**src/rtl/seg_decode.sv**
```systemverilog
// seg_decode: debounced seven-segment pattern decoder feeding a small event FIFO.
//
// A pattern on seg_in must hold for STABLE_CYCLES consecutive samples before
// it is accepted. Each accepted non-blank pattern pushes one event
// {err, data[3:0]} into a DEPTH-entry FIFO. Recognised hex digits give
// err=0 with the digit value; any other non-blank pattern gives err=1, data=0.
// The blank pattern (all segments dark) is idle and never produces an event.
//
// Parameters:
//   STABLE_CYCLES  cycles a pattern must hold before acceptance (2..255)
//   DEPTH          FIFO entries (power of two, 2..16)
//
// Ports:
//   clk        single clock, all state changes on the rising edge
//   rst        synchronous active-high reset
//   seg_in     active-low segment pattern, bit6=a ... bit0=g (0 = lit)
//   out_ready  consumer ready; a pop happens when out_valid && out_ready
//   out_valid  FIFO not empty
//   out_data   decoded digit at FIFO head (0 when FIFO empty)
//   out_err    FIFO head is an unrecognised pattern (0 when FIFO empty)
//   overflow   sticky: an event was dropped because the FIFO was full
//   level      current FIFO occupancy, 0..DEPTH

module seg_decode #(
  parameter int STABLE_CYCLES = 4,
  parameter int DEPTH         = 4
) (
  input  logic                       clk,
  input  logic                       rst,
  input  logic [6:0]                 seg_in,
  input  logic                       out_ready,
  output logic                       out_valid,
  output logic [3:0]                 out_data,
  output logic                       out_err,
  output logic                       overflow,
  output logic [$clog2(DEPTH+1)-1:0] level
);

  localparam int PW = $clog2(DEPTH);
  localparam int LW = $clog2(DEPTH + 1);

  localparam logic [6:0]    BLANK      = 7'b1111111;
  localparam logic [7:0]    CNT_MAX    = 8'(STABLE_CYCLES);
  localparam logic [7:0]    CNT_PUSH   = 8'(STABLE_CYCLES - 1);
  localparam logic [LW-1:0] LEVEL_FULL = LW'(DEPTH);

  logic [6:0]    seg_q;
  logic [7:0]    cnt;
  logic [PW-1:0] wr_ptr;
  logic [PW-1:0] rd_ptr;
  logic [4:0]    mem [DEPTH];

  logic [3:0] digit;
  logic       known;
  logic       is_blank;
  logic [4:0] entry;
  logic [4:0] head;
  logic       push;
  logic       pop;
  logic       full;
  logic       do_write;

  // Pattern-to-digit lookup; anything not listed is flagged as unknown.
  always_comb begin
    digit = 4'h0;
    known = 1'b1;
    case (seg_in)
      7'b0000001: digit = 4'h0;
      7'b1001111: digit = 4'h1;
      7'b0010010: digit = 4'h2;
      7'b0000110: digit = 4'h3;
      7'b1001100: digit = 4'h4;
      7'b0100100: digit = 4'h5;
      7'b0100000: digit = 4'h6;
      7'b0001111: digit = 4'h7;
      7'b0000000: digit = 4'h8;
      7'b0000100: digit = 4'h9;
      7'b0001000: digit = 4'hA;
      7'b1100000: digit = 4'hB;
      7'b0110001: digit = 4'hC;
      7'b1000010: digit = 4'hD;
      7'b0110000: digit = 4'hE;
      7'b0111000: digit = 4'hF;
      default:    known = 1'b0;
    endcase
  end

  assign is_blank = (seg_in == BLANK);
  assign entry    = known ? {1'b0, digit} : 5'b10000;

  // cnt only equals STABLE_CYCLES-1 once per episode on the way up to its
  // saturation value, so this fires exactly once per stable pattern.
  assign push     = (seg_in == seg_q) && (cnt == CNT_PUSH) && !is_blank;

  assign out_valid = (level != '0);
  assign pop       = out_valid && out_ready;
  assign full      = (level == LEVEL_FULL);
  // A full FIFO still accepts a push when the head leaves on the same edge.
  assign do_write  = push && (!full || pop);

  assign head     = mem[rd_ptr];
  assign out_data = out_valid ? head[3:0] : 4'h0;
  assign out_err  = out_valid & head[4];

  // Storage array needs no reset; stale contents are masked by out_valid.
  always_ff @(posedge clk) begin
    if (!rst && do_write) begin
      mem[wr_ptr] <= entry;
    end
  end

  // Stability tracking, FIFO pointers, occupancy and the sticky overflow flag.
  always_ff @(posedge clk) begin
    if (rst) begin
      seg_q    <= BLANK;
      cnt      <= 8'd0;
      wr_ptr   <= '0;
      rd_ptr   <= '0;
      level    <= '0;
      overflow <= 1'b0;
    end else begin
      seg_q <= seg_in;
      if (seg_in != seg_q) begin
        cnt <= 8'd1;
      end else if (cnt < CNT_MAX) begin
        cnt <= cnt + 8'd1;
      end

      if (do_write) begin
        wr_ptr <= wr_ptr + PW'(1);
      end
      if (pop) begin
        rd_ptr <= rd_ptr + PW'(1);
      end

      case ({do_write, pop})
        2'b10:   level <= level + LW'(1);
        2'b01:   level <= level - LW'(1);
        default: level <= level;
      endcase

      if (push && full && !pop) begin
        overflow <= 1'b1;
      end
    end
  end

endmodule
```
**config.mk**
```make
export PLATFORM = ihp-sg13g2
export DESIGN_NAME = seg_decode
export DESIGN_NICKNAME = d
export VERILOG_FILES = /design/src/rtl/seg_decode.sv
export SDC_FILE = /design/constraint.sdc
export NUM_CORES = 1
export LEC_CHECK = 0
export CORE_ASPECT_RATIO = 1.2
export CORE_UTILIZATION = 62
export DETAILED_ROUTE_END_ITERATION = 6
export DONT_BUFFER_PORTS = 1
export GPL_TIMING_DRIVEN = 1
export PLACE_DENSITY = 0.81
export SYNTH_ARGS = -nofsm -noshare
export SYNTH_HDL_FRONTEND = slang
export SYNTH_SLANG_ARGS = --single-unit
```
**constraint.sdc**
```tcl
create_clock -name clk -period 1.7 [get_ports clk]
set_input_delay 0.17 -clock clk [delete_from_list [all_inputs] [get_ports clk]]
set_output_delay 0.17 -clock clk [all_outputs]
set_load 0.01 [all_outputs]
```
Word-level counts from Yosys, hierarchy flattened
Memories as Yosys holds them, arrays and structs flattened. A register that Yosys moved wholly into a read port is not among the register bits.
Index checks and enable logic that the tools add are counted.
- input bits: 10
- output and inout bits: 10
- bits in writable memories: 20
- memory bits (read-only): 0
- bits in latches: 0
- register bits after elaboration: 23
- memories kept: 1
- memory list (memory ; depth ; bits a word ; read ports ; clocked after memory_dff ; wr ports ; RTL line ; source):
    mem ; 4 ; 5 ; 1 ; 1 ; 1 ; 51 ; logic [4:0] mem [DEPTH];
- shift-type cells: 0
- equal/unequal tests: 22
- div/mod/pow operators: 0
- multiply operators: 0
- muxes and demuxes: 11
- reductions and logical operators: 18
- bitwise gates (word level): 1
- order comparisons: 1
- $add $sub $neg: 5
- operator list (cell ; count):
    4-bit one-hot mux with 15 select lines ; 1
    7-bit by 6-bit equality test with 1-bit output, second input constant ; 5
    7-bit equality test, second input constant ; 5
    16-bit OR reduction ; 1
    7-bit by 3-bit equality test with 1-bit output, second input constant ; 2
    7-bit by 4-bit equality test with 1-bit output, second input constant ; 2
    8-bit by 1-bit adder with 8-bit output, second input constant ; 1
    8-bit by 2-bit equality test with 1-bit output, second input constant ; 1
    8-bit by 3-bit less-than comparator with 1-bit output, second input constant ; 1
    7-bit by 1-bit equality test with 1-bit output, second input constant ; 1
    7-bit by 5-bit equality test with 1-bit output, second input constant ; 1
    7-bit equality test ; 1
    1-bit logical AND ; 7
    7-bit zero test ; 1
    7-bit inequality test ; 1
    3-bit one-hot mux with 2 select lines ; 1
    1-bit two-way mux ; 5
    5-bit two-way mux ; 1
    2-bit by 1-bit adder with 2-bit output, second input constant ; 2
    1-bit zero test ; 4
    2-bit two-way mux ; 2
    4-bit two-way mux ; 1
    2-bit nonzero test ; 2
    3-bit by 1-bit adder with 3-bit output, second input constant ; 1
    8 further kinds ; 8

Depth between registers and ports, before layout
Gate-level depths: netlist of run 1.
- depth after elaboration: 7
- mapped depth: 8

Least setup slack after synthesis of run 1
OpenSTA, ideal clock, no wires.
- path type: in2reg
- start: input port seg_in[1]
- end: memory mem[0][2]
- buffers on the path: 1
- data required time: 1577 ps
- library setup time: 123 ps
- arrival: 1245 ps
- setup slack: 332 ps
- cell stages on the path: 7
- cell sequence: buf_8 > xnor2_1 > nand4_1 > nor3_2 > nand3_1 > nor3_2 > mux2_1
- cells in the longest elaborated chain, start to end: 7
- elaborated cells on any way between the ends: 29
- classes of those cells: eq/ne (17); mux (5); reduce/logical (7)
- RTL lines (element ; RTL line ; source):
    start: declaration ; 30 ; input logic [6:0] seg_in,
    7-bit equality test (on tied branches) ; 93, 88 ;
    1-bit logical AND or 1-bit zero test (tied branches) ; 93 ; assign push = (seg_in == seg_q) && (cnt == CNT_PUSH) && !is_blank;
    1-bit logical AND ; 93 ;
    1-bit logical AND ; 99 ; assign do_write = push && (!full || pop);
    1-bit logical AND ; 107 ; if (!rst && do_write) begin
    1-bit two-way mux ; 107 ;
    1-bit two-way mux (implied by the code) ; 108 ; mem[wr_ptr] <= entry;
    end: declaration ; 51 ;
Several ways; a longest one is shown, not always the timed one.

Worst setup path after layout of run 1
- start: register cnt[2]
- end: register level[2]
- cells in the longest elaborated chain, start to end: 6
- elaborated cells on any way between the ends: 8
- classes of those cells: eq/ne (3); mux (1); reduce/logical (4)
- RTL lines (element ; RTL line ; source):
    start: declaration ; 48 ; logic [7:0] cnt;
    start signal: assignment ; 126 ; cnt <= cnt + 8'd1;
    8-bit by 2-bit equality test with 1-bit output * ; 93 ;
    1-bit logical AND * (2 in series) ; 93 ;
    1-bit logical AND * ; 99 ;
    2-bit by 1-bit equality test with 1-bit output or 2-bit equality test (tied branches) ; 136 ; case ({do_write, pop})
    3-bit one-hot mux with 2 select lines or 2-bit nonzero test (tied branches) ; - ;
    end signal: assignment ; 137 ; 2'b10: level <= level + LW'(1);
    end signal: assignment ; 138 ; 2'b01: level <= level - LW'(1);
    end signal: assignment ; 139 ; default: level <= level;
    end: declaration ; 36 ; output logic [$clog2(DEPTH+1)-1:0] level
Mark *: on every way between the ends. The rest lies on a longest branch, timed or not.
A chain may end at the register's enable or synchronous reset.

==> results of run 1 <==
[report_power, final]
| group | total [µW] | switching, µW | internal, µW |
|---|---|---|---|
| registers | 1430 | 2.71 | 1420 |
| logic | 65.0 | 36.4 | 28.6 |
| clock network | 424 | 225 | 200 |
| total | 1920 | 264 | 1650 |
[through the flow]
stage	utilization [%]	worst slack, ns	hold slack (ns)	cell area, µm²	std cells
detailed placement	69.5	0.227	0.234	4580	266
global placement	69.5	0.279	0.234	4580	266
global route	72.4	0.112	0.0139	4780	281
CTS	72.4	0.227	0.0351	4780	281
floorplan	-	0.332	0.252	4670	274
finish	72.4	0.212	0.0442	4780	281
[flip-flops by register name (all words and copies together) (netlist names), named ones only]
name	flops
level	3
wr_ptr	2
cnt	8
overflow	1
mem	20
seg_q	7
rd_ptr	2
[area by class of cell]
type,instances,area (µm²)
Timing Repair Buffer,9,92.5
Inverter,6,32.7
Clock buffer,9,131
Multi-Input combinational cell,164,1970
Tie cell,45,327
Sequential cell,45,2200
Clock inverter,3,16.3
Fill cell,286,1820
[critical path, stage by stage (launching register included)]
cell      delay, ns
dfrbpq_1       0.18
or4_1          0.21
or4_1          0.23
nor4_2         0.28
buf_1          0.17
or3_1          0.09
a21oi_1        0.06
nor4_1         0.12
[cell families (layout without fill, tap and decap cells)]
kind of cell,Yosys count,in the layout,share of synthesized area [%]
and+or+nand+nor,104,104,22.9
DFF,45,45,50.7
muxes,26,26,13.1
other,1,45,0.167
xor gates and xnor gates,15,15,5.00
buffers and inverters,20,27,3.84
AOI/OAI and AO/OA,19,19,4.25
[routing by layer]
layer   up-vias  track usage [%]  wire length, µm
Metal4        2                0               79
Metal2      690             17.2             3310
Metal1      889                -                -
Metal5        -                0                5
Metal3       14             9.64             2600
[how the worst min path moves through the flow]
stage | endpoint | depth (start not counted)
2_1_floorplan | cnt[5] | 1
3_3_place_gp | cnt[0] | 1
3_5_place_dp | cnt[0] | 1
4_1_cts | seg_q[0] | 1
5_1_grt | seg_q[3] | 1
6_report | seg_q[4] | 1
[cells in the mapped netlist]
cell type  instances
dfrbpq_1          45
mux2_1            21
nor2_1            20
nor2b_1           14
nand2_1           12
xnor2_1           12
buf_1             10
nand3_1           10
and2_1             9
a21oi_1            8
or2_1              8
or3_1              8
inv_1              6
a22oi_1            5
mux4_1             5
o21ai_1            5
or4_1              5
nor3_1             4
nand4_1            3
xor2_1             3
and4_1             2
buf_4              2
nand2b_1           2
nor3_2             2
nor4_1             2
a21o_1             1
buf_2              1
buf_8              1
nand2b_2           1
nand3b_1           1
nor4_2             1
tiehi              1
[repair_timing]
action,4_1_cts,5_1_grt
hold endpoints to repair,7,0
setup buffers,0,0
hold buffers,3,0
==> flow_summary_export.csv, run 1 <==
group,metric,value,unit
outcome,status,"finished, final reports clean",
die,num_tap_cells,0,
die,rows,23,
finish,nNetsFinal,290,
yosys,yosysSeqAreaShare,50.7,%
timing,fin_worst_skew,0.00424,ns
global_route,grt-ovfl-total,0,
timing,slew_viol_final,0,
routing,drcViolationCount,0,
clocking,htree_num_levels,3,
placed_design,place_congestion,0.471,
clocking,insertion_delay,0.23,ns
routing,detail-route-antenna-nets,0,
finish,layout-drive-gt1-share,4.63,%
timing,rsz0062_at_grt,"false",
critical_path,arrival,1.57,ns
critical_path,reg2reg_slack,0.21,ns
routing,wl,5.99,mm
yosys,synth_top_area_share,50.7,%
routing,via_per_inst,5.68,
routing,drt_iter0_markers,84,
yosys,netlist_instances,230,
yosys,syn_avg_cell_area,18.9,µm²
hold_path,hp-start,"rst",
yosys,synth-warning-count,1,
critical_path,cp_max_fo,7,
yosys,synth_top_area_cell,"dfrbpq_1",
die,coreArea,6590,µm²
clocking,post_cts_resized,0,
routing,num_vias,1595,
timing,finalSetupTns,0,ns
routing,route.detailed.wl_per_inst,21.3,µm
clocking,cts_buffers,9,
timing,period_share,87.5,%
yosys,synth.area.top_cells,"dfrbpq_1, mux2_1, mux4_1, xnor2_1, nor2_1",
finish,layout_common_cells,"dfrbpq_1, tiehi, mux2_1",
clocking,root_buffer,"buf_4",
yosys,synth_cell_type_count,32,
global_route,grt_util_all_layers,6.47,%
power_and_ir_drop,p_total,1920,µW
routing,dr.pass1.iters,4,
power_and_ir_drop,power.density,401,nW/µm²
die,die_w,111,µm
critical_path,critPathKind,"flip-flop to flip-flop",
global_route,grt_pass1_wl,9.91,mm
global_route,grt_start_max_net_pins,14,
critical_path,worst_r2r_endpoint,"level[2]",
yosys,ys_ff_latch,45,
die,design.die.area,14100,µm²
timing,max_slew_margin,87.8,%
die,io_pins,20,
power_and_ir_drop,vdd_ir_drop_max,2.68,mV
clocking,clkTransAtPathRegs,0.05,ns
critical_path,start_kind,"flip-flop",
finish,antenna_cells,0,
placed_design,dp_hpwl,4.38,mm
timing,hold_violations,0,
hold_path,hold_class,"input pin to flip-flop",
critical_path,cp-end-kind,"flip-flop",
critical_path,reg2reg_depth,7,
critical_path,rr_startpoint,"cnt[2]",
placed_design,port_buffers,0,
yosys,netlist_area,4350,µm²
power_and_ir_drop,power_leakage,0.138,µW
clocking,cts_tree,"done",
critical_path,crit_required,1.78,ns
timing,max_slew.worst_pin.slew,0.306,ns
timing,max_freq,672,MHz
clocking,cts_buffer_depth,2,
job,maxCapViolations,0,
finish,area_growth,9.76,%
timing,period_needed,1.49,ns
global_route,antenna_found_initial,0,
critical_path,endpoint,"level[2]",
die,die_height,127,µm
timing,drv_fanout,0,
timing,finalSetupViolCount,0,
critical_path,startpoint,"cnt[2]",
global_route,grt_pass1_vias,1691,
die,initial_core_util,66.0,%
clocking,clock_sinks,45,
(Power assumes the default switching activity.)
==> run 2: changes to the inputs <==
--- a/config.mk
+++ b/config.mk
@@ -6,11 +6,11 @@
 export NUM_CORES = 1
 export LEC_CHECK = 0
 export CORE_ASPECT_RATIO = 1.2
-export CORE_UTILIZATION = 62
+export CORE_UTILIZATION = 56
 export DETAILED_ROUTE_END_ITERATION = 6
 export DONT_BUFFER_PORTS = 1
 export GPL_TIMING_DRIVEN = 1
-export PLACE_DENSITY = 0.81
+export PLACE_DENSITY = 0.77
 export SYNTH_ARGS = -nofsm -noshare
 export SYNTH_HDL_FRONTEND = slang
 export SYNTH_SLANG_ARGS = --single-unit
==> constraint.sdc (replaced) <==
create_clock -name clk -period 1.25 [get_ports clk]
set_input_delay 0.125 -clock clk [delete_from_list [all_inputs] [get_ports clk]]
set_output_delay 0.125 -clock clk [all_outputs]
set_load 0.01 [all_outputs]
==> flow_summary_export.csv, run 2 (synthesis gave the netlist of run 1 again) <==
group,metric,value,unit
timing,max_slew_margin,89.9,%
critical_path,reg2reg_depth,8,
routing,detail-route-antenna-nets,0,
critical_path,crit_required,1.35,ns
critical_path,start_kind,"flip-flop",
power_and_ir_drop,switching_share,13.7,%
clocking,cts_tree,"done",
timing,rsz0062_at_grt,"true",
finish,seqCellArea,2200,µm²
critical_path,cp.buffers_inverters,2,
global_route,grt_start_max_net_pins,19,
critical_path,slowest_stage,"or4_1",
finish,area_growth,17.2,%
finish,multi_input_area,2010,µm²
clocking,htree_num_levels,3,
power_and_ir_drop,p_int,2260,µW
hold_path,holdPathEnd,"overflow",
placed_design,dp_slack,-0.134,ns
die,die_w,115,µm
finish,antenna_cells,0,
critical_path,cp_max_fo,7,
job,maxCapViolations,0,
clocking,cts_buffer_depth,2,
outcome,violations,"negative hold slack, negative setup slack",
timing,fin_worst_skew,0.00884,ns
timing,period_needed,1.44,ns
global_route,grt_pass1_wl,10.8,mm
clocking,clock_sinks,45,
die,design.die.area,15200,µm²
die,initial_core_util,57.4,%
placed_design,dp_hpwl,4.75,mm
global_route,grt_util_all_layers,6.31,%
finish,fillCellCount,373,
clocking,root_buffer,"buf_4",
routing,drt_iter0_markers,176,
timing,finalSetupViolCount,25,
timing,period_share,115,%
timing,drv_fanout,0,
clocking,clkTransAtPathRegs,0.04,ns
global_route,grt_pass1_vias,1752,
finish,nNetsFinal,319,
timing,hold_violations,11,
clocking,insertion_delay,0.23,ns
die,rows,25,
finish,largest-register,"mem",
placed_design,place_area,4720,µm²
finish,layout-drive-gt1-share,9.35,%
finish,reg_top3,"mem (20), cnt (8), seg_q (7)",
finish,largest_reg_flops,20,
placed_design,place_congestion,0.476,
critical_path,cp-end-kind,"flip-flop",
timing,max_freq,697,MHz
power_and_ir_drop,seqPwrFrac,74.2,%
placed_design,port_buffers,0,
clocking,cts_buffers,9,
routing,dr.pass1.iters,4,
hold_path,hold_class,"input pin to flip-flop",
die,io_pins,20,
critical_path,reg2reg_slack,-0.19,ns
timing,slew_viol_final,0,
die,die_height,132,µm
critical_path,arrival,1.53,ns
power_and_ir_drop,power.density,513,nW/µm²
hold_path,worstHoldPathCells,1,
finish,post-route-cell-area,5100,µm²
critical_path,crit_chain,"or4_1 > or4_1 > nor4_2 > buf_2 > buf_2 > nor2_1 > or3_1 > a21oi_2",
hold_path,hp-start,"rst",
routing,route.detailed.wl_per_inst,21.6,µm
critical_path,critPathTopFamily,"simple AND/OR/NAND/NOR gates",
power_and_ir_drop,combPwrFrac,3.8,%
routing,drcViolationCount,0,
critical_path,worst_r2r_endpoint,"level[0]",
finish,layout_common_cells,"dfrbpq_1, tiehi, buf_1",
global_route,antenna_found_initial,0,
timing,worst_slack,-0.185,ns
critical_path,max_stage_delay,0.22,ns
outcome,status,"finished, violations left",
critical_path,rr_startpoint,"cnt[5]",
power_and_ir_drop,netSwitchingPower,357,µW
routing,num_vias,1725,
routing,wl,6.70,mm
die,num_tap_cells,0,
power_and_ir_drop,clockPowerShare,22.0,%
critical_path,critPathKind,"flip-flop to flip-flop",
die,coreArea,7580,µm²
routing,via_per_inst,5.56,
global_route,grt-ovfl-total,0,
timing,max_slew.worst_pin.slew,0.254,ns
power_and_ir_drop,power_leakage,0.178,µW
power_and_ir_drop,vdd_ir_drop_max,5.56,mV
timing,holdWs,-0.0520,ns
==> run 2: worst max path at each step <==
stage | from | end | slack, ns | cells after the start
6_report | cnt[5] | level[0] | -0.19 | 8
5_1_grt | cnt[5] | level[0] | -0.28 | 8
3_3_place_gp | cnt[2] | level[1] | -0.11 | 8
2_1_floorplan | cnt[2] | level[1] | -0.08 | 7
3_5_place_dp | cnt[2] | level[0] | -0.13 | 7
4_1_cts | cnt[2] | mem[1][0] | -0.17 | 7
==> run 2: power groups by stage <==
| stage | clock [µW] | combinational, µW | sequential, µW |
|---|---|---|---|
| after floorplan | 0 | 92.6 | 1960 |
| after global placement | 0 | 78.6 | 1960 |
| after detailed placement | 0 | 80.4 | 1960 |
| after CTS | 593 | 84.8 | 1940 |
| after global routing | 646 | 112 | 1940 |
| final | 576 | 99.6 | 1940 |
==> run 2: through the flow <==
| stage | setup TNS, ns | util, % | cells | power, µW | hold slack [ns] |
|---|---|---|---|---|---|
| after detailed placement | -1.97 | 62.3 | 283 | 2050 | 0.189 |
| after CTS | -3.06 | 65.4 | 302 | 2620 | -0.0549 |
| after global placement | -1.26 | 62.3 | 283 | 2040 | 0.185 |
| after global routing | -5.63 | 67.3 | 310 | 2700 | -0.0719 |
| final | -3.08 | 67.3 | 310 | 2620 | -0.0520 |
| after floorplan | -0.684 | - | 274 | 2060 | 0.252 |
==> run 2: layout make-up <==
cell class	count	area share (%)
Clock buffer	9	2.56
Clock inverter	3	0.320
Inverter	6	0.641
Multi-Input combinational cell	164	39.5
Sequential cell	45	43.2
Tie cell	45	6.41
Timing Repair Buffer	38	7.37
==> run 2: timing repair <==
item	4_1_cts	5_1_grt
hold buffers	2	6
cloned	0	0
endpoints found under the hold margin	13	16
endpoints found under the setup margin	25	27
resized for setup	5	8
setup buffers	5	2
pin swaps	8	9
==> run 2: metal layers <==
| metal | part of all wire, % | track usage (%) | wire (µm) | vias up |
|---|---|---|---|---|
| Metal5 | 0 | 0 | 0 | - |
| Metal3 | 39 | 9.03 | 2650 | 32 |
| Metal2 | 58 | 17.2 | 3900 | 741 |
| Metal4 | 2.3 | 0.126 | 157 | 0 |
| Metal1 | - | - | - | 952 |
==> run 3: changes to the inputs <==
--- a/config.mk
+++ b/config.mk
@@ -6,11 +6,12 @@
 export NUM_CORES = 1
 export LEC_CHECK = 0
 export CORE_ASPECT_RATIO = 1.2
-export CORE_UTILIZATION = 56
+export CORE_UTILIZATION = 57
+export CTS_BUF_LIST = sg13g2_buf_4 sg13g2_buf_8
 export DETAILED_ROUTE_END_ITERATION = 6
 export DONT_BUFFER_PORTS = 1
 export GPL_TIMING_DRIVEN = 1
-export PLACE_DENSITY = 0.77
+export PLACE_DENSITY = 0.79
 export SYNTH_ARGS = -nofsm -noshare
 export SYNTH_HDL_FRONTEND = slang
 export SYNTH_SLANG_ARGS = --single-unit
==> flow_summary_export.csv, run 3 (synthesis gave the netlist of run 1 again) <==
group,metric,value,unit
outcome,status,"finished, violations left",
outcome,violations,"max-fanout violations, negative setup slack",
routing,dr.pass1.iters,4,
die,initial_core_util,60.6,%
placed_design,dp_hpwl,4.76,mm
global_route,grt_pass1_vias,1790,
power_and_ir_drop,power.density,517,nW/µm²
global_route,grt_util_all_layers,6.43,%
finish,seqCellArea,2200,µm²
finish,largest-register,"mem",
clocking,cts_tree,"done",
finish,instances_no_fill,304,
timing,period_needed,1.42,ns
finish,antenna_cells,0,
job,maxCapViolations,0,
routing,metal4_length,146,µm
finish,layout-drive-gt1-share,9.54,%
critical_path,arrival,1.51,ns
timing,drv_fanout,1,
power_and_ir_drop,vdd_ir_drop_max,2.28,mV
finish,nNetsFinal,313,
critical_path,crit_required,1.35,ns
routing,drcViolationCount,0,
placed_design,place_inst,283,
critical_path,slowest_stage,"or4_1",
die,num_tap_cells,0,
clocking,cts_buffer_depth,2,
timing,rsz0062_at_grt,"true",
clocking,cts_buffers,9,
routing,drt-metal2-wl,3.88,mm
placed_design,place_congestion,0.464,
routing,route.detailed.wl_per_inst,22.0,µm
critical_path,cp-end-kind,"flip-flop",
timing,worst_slack,-0.165,ns
critical_path,max_stage_delay,0.22,ns
critical_path,cp_max_fo,7,
clocking,root_buffer,"buf_4",
timing,max_slew.worst_pin.slew,0.299,ns
global_route,grt_pass1_wl,10.8,mm
timing,slew_viol_final,0,
timing,fin_worst_skew,0.00729,ns
global_route,grt-ovfl-total,0,
routing,detail-route-antenna-nets,0,
global_route,antenna_found_initial,0,
hold_path,hold_class,"input pin to flip-flop",
global_route,grt_start_max_net_pins,19,
timing,max_freq,707,MHz
die,die_w,115,µm
critical_path,start_kind,"flip-flop",
routing,via_per_inst,5.75,
routing,route.metal3.wl,2.66,mm
die,io_pins,20,
finish,fillCellCount,327,
routing,wl,6.69,mm
die,rows,24,
finish,multi_input_area,2000,µm²
routing,num_vias,1747,
critical_path,crit_chain,"or4_1 > or4_1 > nor4_2 > buf_4 > nand3_1 > buf_1 > nor2_1 > nor4_2",
clocking,insertion_delay,0.23,ns
clocking,clkTransAtPathRegs,0.04,ns
finish,reg_top3,"mem (20), cnt (8), seg_q (7)",
critical_path,critPathTopFamily,"simple AND/OR/NAND/NOR gates",
die,design.die.area,15000,µm²
timing,hold_violations,0,
placed_design,port_buffers,0,
clocking,htree_num_levels,3,
critical_path,cp.buffers_inverters,2,
die,coreArea,7190,µm²
clocking,clock_sinks,45,
critical_path,critPathKind,"flip-flop to flip-flop",
finish,area_growth,16.8,%
finish,largest_reg_flops,20,
timing,max_slew_margin,88.1,%
timing,finalSetupViolCount,26,
finish,layout_common_cells,"dfrbpq_1, tiehi, mux2_1",
power_and_ir_drop,p_total,2630,µW
timing,period_share,113,%
routing,drt_iter0_markers,110,
power_and_ir_drop,power_leakage,0.160,µW
placed_design,dp_slack,-0.114,ns
die,die_height,131,µm
==> run 3: cell count changes in the layout (fill, tap and decap cells not counted), sizes merged <==
cell / before / now
dlygate4sd3: 8 / 7
buf: 39 / 34
==> run 3: worst register-to-register path, delay by kind of cell (launching register included) <==
kind	cells	stage delay, ns
buffers and inverters	2	0.26
DFF	1	0.19
and+or+nand+nor	6	0.84
==> run 3: power breakdown <==
part / internal [µW] / switching, µW
clock network: 272 / 314
registers: 1940 / 3.50
logic: 48.8 / 54.6
==> run 3: repair_timing <==
action                                 4_1_cts  5_1_grt
setup endpoints to repair                   25       27
hold buffers                                 4        3
pin swaps                                    5        8
resized for setup                            4       12
endpoints found under the hold margin       15       14
setup buffers                                1        2
==> run 3: final cells by class <==
type	instances	area share, %
multi-input cells	164	39.5
repair buffers	32	7.21
clock inverters	3	0.321
clock buffers	9	2.57
tie cells	45	6.43
inverters	6	0.643
flip-flops and latches	45	43.4
==> run 3: final timing paths <==
kind                   from       end  slack, ns  depth (start not counted)
hold / removal    seg_in[3]  seg_q[3]       0.01                          1
setup / recovery     cnt[2]  level[2]      -0.17                          8
setup reg to reg     cnt[2]  level[2]      -0.17                          8
hold reg to reg      cnt[7]    cnt[7]       0.30                          1
==> run 3: per-layer routing <==
layer / part of all wire [%] / GRT usage, %
Metal5: 0 / 0
Metal3: 40 / 9.63
Metal4: 2.2 / 0
Metal2: 58 / 16.7
==> run 3: stage by stage <==
stage	hold slack, ns	utilization [%]	instance area, µm²	setup TNS, ns
final	0.0140	70.7	5080	-3.46
after global routing	-0.00000161	70.7	5080	-5.81
after CTS	-0.0568	69.0	4960	-2.50
after detailed placement	0.195	65.8	4730	-1.75
after global placement	0.190	65.8	4730	-1.26
after floorplan	0.252	-	4690	-0.684
